[config.mk]
export PLATFORM = ihp-sg13g2
export DESIGN_NAME = ifetch_unit
export DESIGN_NICKNAME = d
export VERILOG_FILES = /design/src/rtl/ifetch_pkg.sv /design/src/rtl/ifetch_unit_fifo.sv /design/src/rtl/ifetch_unit.sv
export SDC_FILE = /design/constraint.sdc
export NUM_CORES = 1
export LEC_CHECK = 0
export BUFFER_PORTS_ARGS = -buffer_cell sg13g2_buf_2
export CORE_ASPECT_RATIO = 1.2
export CORE_MARGIN = 25
export CORE_UTILIZATION = 50
export DETAILED_ROUTE_END_ITERATION = 10
export PLACE_DENSITY = 0.75
export SYNTH_ARGS = -nofsm -noshare
export SYNTH_HDL_FRONTEND = slang
export SYNTH_SLANG_ARGS = --single-unit
[constraint.sdc]
create_clock -name clk -period 2.1 [get_ports clk]
set_clock_uncertainty 0.05 [all_clocks]
set_input_delay 0.315 -clock clk [delete_from_list [all_inputs] [get_ports clk]]
set_output_delay 0.315 -clock clk [all_outputs]
set_load 0.03 [all_outputs]
[src/rtl/ifetch_pkg.sv]
// Shared definitions for the instruction fetch stage and its consumers.
// Holds the fetch FSM encoding, word geometry and opcode constants used by decode.
package ifetch_pkg;

    typedef enum logic [1:0] {
        IDLE    = 2'd0,
        WAIT    = 2'd1,
        DISCARD = 2'd2
    } fetch_state_t;

    localparam int INSTR_W = 32;
    localparam int PC_STEP = 4;

    // Opcode field values shared with the decode/execute core.
    localparam logic [7:0] OP_LOADI = 8'h00;
    localparam logic [7:0] OP_MOV   = 8'h01;
    localparam logic [7:0] OP_ADD   = 8'h02;
    localparam logic [7:0] OP_SUB   = 8'h03;
    localparam logic [7:0] OP_AND   = 8'h04;
    localparam logic [7:0] OP_OR    = 8'h05;

endpackage

[src/rtl/ifetch_unit_fifo.sv]
// Prefetch FIFO of {instruction, pc} pairs between instruction memory and decode.
// Flush has priority over push and pop; the head is presented combinationally from storage.
module prefetch_fifo
    import ifetch_pkg::*;
#(
    parameter int DEPTH  = 4,
    parameter int ADDR_W = 32,
    localparam int PTR_W = $clog2(DEPTH),
    localparam int CNT_W = $clog2(DEPTH) + 1
) (
    input  logic               clk,
    input  logic               rst,
    input  logic               flush,
    input  logic               push,
    input  logic [INSTR_W-1:0] push_instr,
    input  logic [ADDR_W-1:0]  push_pc,
    input  logic               pop,
    output logic [CNT_W-1:0]   count,
    output logic               head_valid,
    output logic [INSTR_W-1:0] head_instr,
    output logic [ADDR_W-1:0]  head_pc
);

    localparam logic [CNT_W-1:0] DEPTH_C = CNT_W'(DEPTH);

    logic [INSTR_W-1:0] instr_mem [DEPTH];
    logic [ADDR_W-1:0]  pc_mem    [DEPTH];
    logic [PTR_W-1:0]   rd_ptr;
    logic [PTR_W-1:0]   wr_ptr;
    logic               do_push;
    logic               do_pop;

    // A push into a full FIFO is only legal when the head leaves on the same edge.
    assign do_pop  = pop && (count != '0) && !flush;
    assign do_push = push && ((count != DEPTH_C) || do_pop) && !flush;

    always_ff @(posedge clk) begin
        if (rst || flush) begin
            rd_ptr <= '0;
            wr_ptr <= '0;
            count  <= '0;
        end else begin
            if (do_push) begin
                wr_ptr <= wr_ptr + PTR_W'(1);
            end
            if (do_pop) begin
                rd_ptr <= rd_ptr + PTR_W'(1);
            end
            count <= count + CNT_W'(do_push) - CNT_W'(do_pop);
        end
    end

    // Storage is cleared on reset so the head reads as zero until the first push.
    always_ff @(posedge clk) begin
        if (rst) begin
            for (int i = 0; i < DEPTH; i++) begin
                instr_mem[i] <= '0;
                pc_mem[i]    <= '0;
            end
        end else if (do_push) begin
            instr_mem[wr_ptr] <= push_instr;
            pc_mem[wr_ptr]    <= push_pc;
        end
    end

    assign head_valid = (count != '0);
    assign head_instr = instr_mem[rd_ptr];
    assign head_pc    = pc_mem[rd_ptr];

endmodule

[src/rtl/ifetch_unit.sv]
// Instruction fetch stage: owns the fetch PC, issues one outstanding memory read at a
// time, buffers returned words in a prefetch FIFO and handles redirects with discard.
module ifetch_unit
    import ifetch_pkg::*;
#(
    parameter int                ADDR_W   = 32,
    parameter int                DEPTH    = 4,
    parameter logic [ADDR_W-1:0] RESET_PC = '0
) (
    input  logic               clk,
    input  logic               rst,
    input  logic               redirect,
    input  logic [ADDR_W-1:0]  redirect_pc,
    output logic               mem_req,
    output logic [ADDR_W-1:0]  mem_addr,
    input  logic               mem_ack,
    input  logic [INSTR_W-1:0] mem_rdata,
    output logic               instr_valid,
    input  logic               instr_ready,
    output logic [INSTR_W-1:0] instr,
    output logic [ADDR_W-1:0]  instr_pc
);

    localparam int               CNT_W   = $clog2(DEPTH) + 1;
    localparam logic [CNT_W-1:0] DEPTH_C = CNT_W'(DEPTH);

    function automatic logic [ADDR_W-1:0] word_align(input logic [ADDR_W-1:0] a);
        return a & ~ADDR_W'(3);
    endfunction

    // Handshakes: a memory read completes on the edge where mem_req && mem_ack; mem_req
    // and mem_addr hold until then. A decode transfer happens on the edge where
    // instr_valid && instr_ready. Neither side may retract a request once raised.

    fetch_state_t      state;
    fetch_state_t      state_next;
    logic [ADDR_W-1:0] fetch_pc;
    logic [ADDR_W-1:0] fetch_pc_next;
    logic              mem_req_next;
    logic [ADDR_W-1:0] mem_addr_next;
    logic [ADDR_W-1:0] redirect_al;
    logic [ADDR_W-1:0] issue_addr;
    logic              do_issue;
    logic              go_idle;
    logic              ack;
    logic              pop;
    logic              push;
    logic [CNT_W-1:0]  count;
    logic [CNT_W-1:0]  count_after_pop;
    logic              room_idle;
    logic              room_wait;

    assign redirect_al     = word_align(redirect_pc);
    assign ack             = mem_req && mem_ack;
    assign pop             = instr_valid && instr_ready && !redirect;
    assign push            = (state == WAIT) && ack && !redirect;
    assign count_after_pop = count - CNT_W'(pop);
    // The guard counts the request about to be issued, so its later push always fits.
    assign room_idle       = count_after_pop < DEPTH_C;
    assign room_wait       = (count_after_pop + CNT_W'(1)) < DEPTH_C;

    always_comb begin
        state_next    = state;
        fetch_pc_next = fetch_pc;
        mem_req_next  = mem_req;
        mem_addr_next = mem_addr;
        do_issue      = 1'b0;
        go_idle       = 1'b0;
        issue_addr    = fetch_pc;

        case (state)
            IDLE: begin
                if (redirect) begin
                    do_issue   = 1'b1;
                    issue_addr = redirect_al;
                end else if (room_idle) begin
                    do_issue = 1'b1;
                end
            end
            WAIT: begin
                if (ack) begin
                    if (redirect) begin
                        do_issue   = 1'b1;
                        issue_addr = redirect_al;
                    end else if (room_wait) begin
                        do_issue = 1'b1;
                    end else begin
                        go_idle = 1'b1;
                    end
                end else if (redirect) begin
                    // In-flight request cannot be aborted; its response gets dropped.
                    state_next    = DISCARD;
                    fetch_pc_next = redirect_al;
                end
            end
            DISCARD: begin
                if (ack) begin
                    if (redirect) begin
                        do_issue   = 1'b1;
                        issue_addr = redirect_al;
                    end else if (room_idle) begin
                        do_issue = 1'b1;
                    end else begin
                        go_idle = 1'b1;
                    end
                end else if (redirect) begin
                    fetch_pc_next = redirect_al;
                end
            end
            default: begin
                go_idle = 1'b1;
            end
        endcase

        if (do_issue) begin
            mem_req_next  = 1'b1;
            mem_addr_next = issue_addr;
            fetch_pc_next = issue_addr + ADDR_W'(PC_STEP);
            state_next    = WAIT;
        end else if (go_idle) begin
            mem_req_next = 1'b0;
            state_next   = IDLE;
        end
    end

    always_ff @(posedge clk) begin
        if (rst) begin
            state    <= IDLE;
            fetch_pc <= word_align(RESET_PC);
            mem_req  <= 1'b0;
            mem_addr <= word_align(RESET_PC);
        end else begin
            state    <= state_next;
            fetch_pc <= word_align(fetch_pc_next);
            mem_req  <= mem_req_next;
            mem_addr <= mem_addr_next;
        end
    end

    prefetch_fifo #(
        .DEPTH  (DEPTH),
        .ADDR_W (ADDR_W)
    ) u_fifo (
        .clk        (clk),
        .rst        (rst),
        .flush      (redirect),
        .push       (push),
        .push_instr (mem_rdata),
        .push_pc    (mem_addr),
        .pop        (pop),
        .count      (count),
        .head_valid (instr_valid),
        .head_instr (instr),
        .head_pc    (instr_pc)
    );

endmodule

==> impl_metrics.csv <==
group,metric,value,unit
yosys,synth.distinct_cells,40,
grt,track_usage,0.09437,
clock_network,cts_tree,"built",
clock_network,path_clk_slew,0.03,ns
floorplan,io_pins,167,
floorplan,core_area,60930,sq um
min_path,holdPathEnd,"u_fifo.instr_mem[2][23]$_SDFFCE_PN0P_",
setup_path,crit_chain,"buf_1, mux4_1, buf_2",
sta,hold_viol,0,
setup_path,cp.arrival,1.55,ns
floorplan,num_rows,71,
setup_path,critical_path_class,"register to primary output",
sta,clock.fmax,0.5216,GHz
route,drc,0,
sta,setup_violations,0,
setup_path,critPathMaxFanout,7,
power_and_ir_drop,p_per_area,426.1,nW/um^2
setup_path,rrSetupSlack,0.22,ns
grt,grt_pass1_vias,14330,
yosys,synth_area_per_cell,16.72,sq um
power_and_ir_drop,ir_drop,9.412,mV
route,wl_metal4,2613,um
setup_path,timing.rr.end,"fetch_pc[23]$_SDFFE_PP0P_",
route,via_count,14250,
yosys,synthMuxAreaShare,0.09122,
grt,grt.overflow.total,0,
route,dr.pass1.iters,5,
sta,holdWs,0.1347,ns
setup_path,max_stage_delay,0.40,ns
min_path,whs_path_depth,3,
cells_and_area,diodes,0,
clock_network,cts-buffers-inserted,49,
clock_network,clockBufferDepth,3,
yosys,synth_comb_area_leader,"simple AND/OR/NAND/NOR gates",
floorplan,fp.dieH,323.1,um
clock_network,h-tree-depth,3,
clock_network,cts_sinks,320,
sta,relSlewSlack,0.7683,
cells_and_area,fin_area,36590,sq um
cells_and_area,final_core_util,0.6006,
yosys,yosysSeqAreaShare,0.5046,
route,dr.first_iter.drc_count,886,
min_path,hp-class,"input pin to register",
clock_network,cts_hold_buf,0,
power_and_ir_drop,power_leakage,1704,nW
sta,slew_violations,0,
clock_network,clkLatencyLatePin,0.31,ns
setup_path,r2r_cells,8,
setup_path,startpoint_type,"register",
setup_path,timing.rr.start,"mem_req$_SDFFE_PP0P_",
sta,rsz0062_at_grt,"no",
yosys,yosysWarnings,1,
setup_path,end_kind,"primary output",
yosys,ys_ff_latch,320,
setup_path,cp_data_required_time,1.74,ns
sta,period_needed,1.917,ns
sta,fin_crit_sh,0.9130,
clock_network,cts_setup_buffers,0,
sta,drv_fanout,0,
route,routed_via_density,5.943,
run,maxCapViolCount,0,
route,wl_metal3,28180,um
clock_network,cts_resized,0,
grt,grt_pass1_wl,100500,um
route,detail_route.wl_per_cell,27.20,um
yosys,synth-compound-area-share,0.1224,
floorplan,start_util,0.5099,
route,ant_nets,0,
route,drt-metal2-wl,34410,um
floorplan,num_tap_cells,0,
clock_network,clock-root-buffer,"buf_8",
setup_path,crit_family,"buffers and inverters",
cells_and_area,syn_to_final_growth,17.78,%
sta,fin_setup_tns,0,ns
placement,dpl_cell_area,34570,sq um
yosys,synthSimpleGateAreaFrac,0.1902,
route,wirelength,65220,um
placement,portBuffers,160,
placement,routabilityCongestion,0.5366,
setup_path,critPathBufInv,2,
cells_and_area,drive_above_1_share,0.1109,
run_status,status,"complete, no violations",
sta,worstMarginPinSlew,0.5811,ns
setup_path,cp_slowest_cell,"buf_1",
grt,grt_max_degree,9,
grt,antenna_found_initial,0,
cells_and_area,final_nets,2469,
placement,dp_hpwl,51250,um
yosys,syn_area,31070,sq um
yosys,syn-instance-count,1858,
yosys,synth-xor-area-share,0.01075,
min_path,hp-start,"mem_rdata[23]",
floorplan,die_area,89680,sq um
floorplan,die_w,277.6,um
==> how the worst max path moves through the flow <==
stage,endpoint,cells past startpoint
after floorplan,fetch_pc[23]$_SDFFE_PP0P_,10
after global placement,u_fifo.instr_mem[3][7]$_DFFE_PP_,9
after global routing,u_fifo.instr_mem[3][7]$_DFFE_PP_,8
final,instr_pc[13],3
after detailed placement,u_fifo.instr_mem[3][7]$_DFFE_PP_,9
after CTS,instr_pc[13],3
==> power by group <==
| group | switching, mW | internal [mW] | total [mW] |
|---|---|---|---|
| registers | 0.301 | 8.70 | 9.00 |
| clock network | 1.74 | 3.07 | 4.82 |
| logic | 1.15 | 0.625 | 1.77 |
==> cells by family (layout without fill, tap and decap cells) <==
logic type | count (synthesis) | in the layout
compound gates | 395 | 395
xor+xnor | 23 | 23
other cells | 2 | 324
mux | 88 | 88
simple gates | 743 | 743
flops | 320 | 320
buf+inv | 287 | 505
==> layout by cell type, fill, tap and decap left out, types with 54 or more instances in the layout <==
master / count
nor2_1: 76
o21ai_1: 234
a21oi_1: 79
dfrbpq_1: 320
tiehi: 320
buf_2: 200
buf_1: 188
mux4_1: 62
inv_1: 60
a22oi_1: 54
nand2_1: 493
==> Yosys cell counts <==
| master | number | share of area |
|---|---|---|
| a21oi_2 | 1 | 0.00047 |
| nand2_2 | 2 | 0.00070 |
| tielo | 1 | 0.00023 |
| or4_1 | 3 | 0.0014 |
| and2_2 | 1 | 0.00035 |
| buf_1 | 144 | 0.034 |
| dfrbpq_1 | 320 | 0.50 |
| nand3_1 | 31 | 0.0091 |
| xor2_1 | 13 | 0.0061 |
| tiehi | 1 | 0.00023 |
| or3_1 | 2 | 0.00082 |
| buf_16 | 2 | 0.0029 |
| a21oi_1 | 79 | 0.023 |
| nand2_1 | 493 | 0.12 |
| mux4_1 | 62 | 0.076 |
| inv_1 | 60 | 0.011 |
| buf_8 | 17 | 0.013 |
| nor2b_1 | 5 | 0.0015 |
| or2_2 | 1 | 0.00035 |
| and4_2 | 1 | 0.00053 |
| nor2_1 | 76 | 0.018 |
| or2_1 | 3 | 0.00088 |
| mux2_1 | 26 | 0.015 |
| and3_1 | 7 | 0.0029 |
| xnor2_1 | 10 | 0.0047 |
| o21ai_1 | 234 | 0.068 |
| nor2_2 | 2 | 0.00070 |
| buf_4 | 10 | 0.0047 |
| a22oi_1 | 54 | 0.019 |
| buf_2 | 54 | 0.016 |
| a21o_1 | 16 | 0.0065 |
| nor4_2 | 1 | 0.00070 |
| nand3b_1 | 5 | 0.0020 |
| and4_1 | 6 | 0.0028 |
| and2_1 | 19 | 0.0055 |
| nor4_1 | 6 | 0.0021 |
| nor3_1 | 40 | 0.012 |
| nand2b_1 | 6 | 0.0018 |
| a221oi_1 | 11 | 0.0051 |
| nand4_1 | 33 | 0.012 |
==> sequential cells by signal, summed over array words and instances (netlist names), named ones only <==
register          flops
state                 2
u_fifo.count          3
u_fifo.wr_ptr         2
mem_req               1
u_fifo.rd_ptr         2
fetch_pc             30
mem_addr             30
u_fifo.pc_mem       120
u_fifo.instr_mem    128
==> through the flow <==
stage	cells	power, mW	setup WS (ns)
detailed placement	2349	10.82	0.07562
finish	2398	15.59	0.1827
global route	2398	16.06	0.07720
CTS	2398	15.61	0.1636
floorplan	2180	10.33	0.3871
global placement	2348	10.79	0.1205
==> final cells by class <==
cell class / instances / area (sq um)
fillers: 3173 / 24340
flip-flops and latches: 320 / 15680
multi-input cells: 1249 / 12880
repair buffers: 396 / 3331
tie cells: 324 / 2351
clock buffers: 49 / 2027
inverters: 60 / 326.6
==> routing by layer <==
metal | share of wire | vias to the layer above | GRT usage
Metal1 | - | 7364 | -
Metal2 | 0.53 | 6461 | 0.2409
Metal3 | 0.43 | 422 | 0.1446
Metal4 | 0.040 | 4 | 0.002356
Metal5 | 0.00021 | - | 0
==> worst min-delay path, cell delays in order <==
cell and delay (ns):
buf_2 0.08, nand2_1 0.04, o21ai_1 0.04
Note: power is estimated with default switching activity, not from simulation.
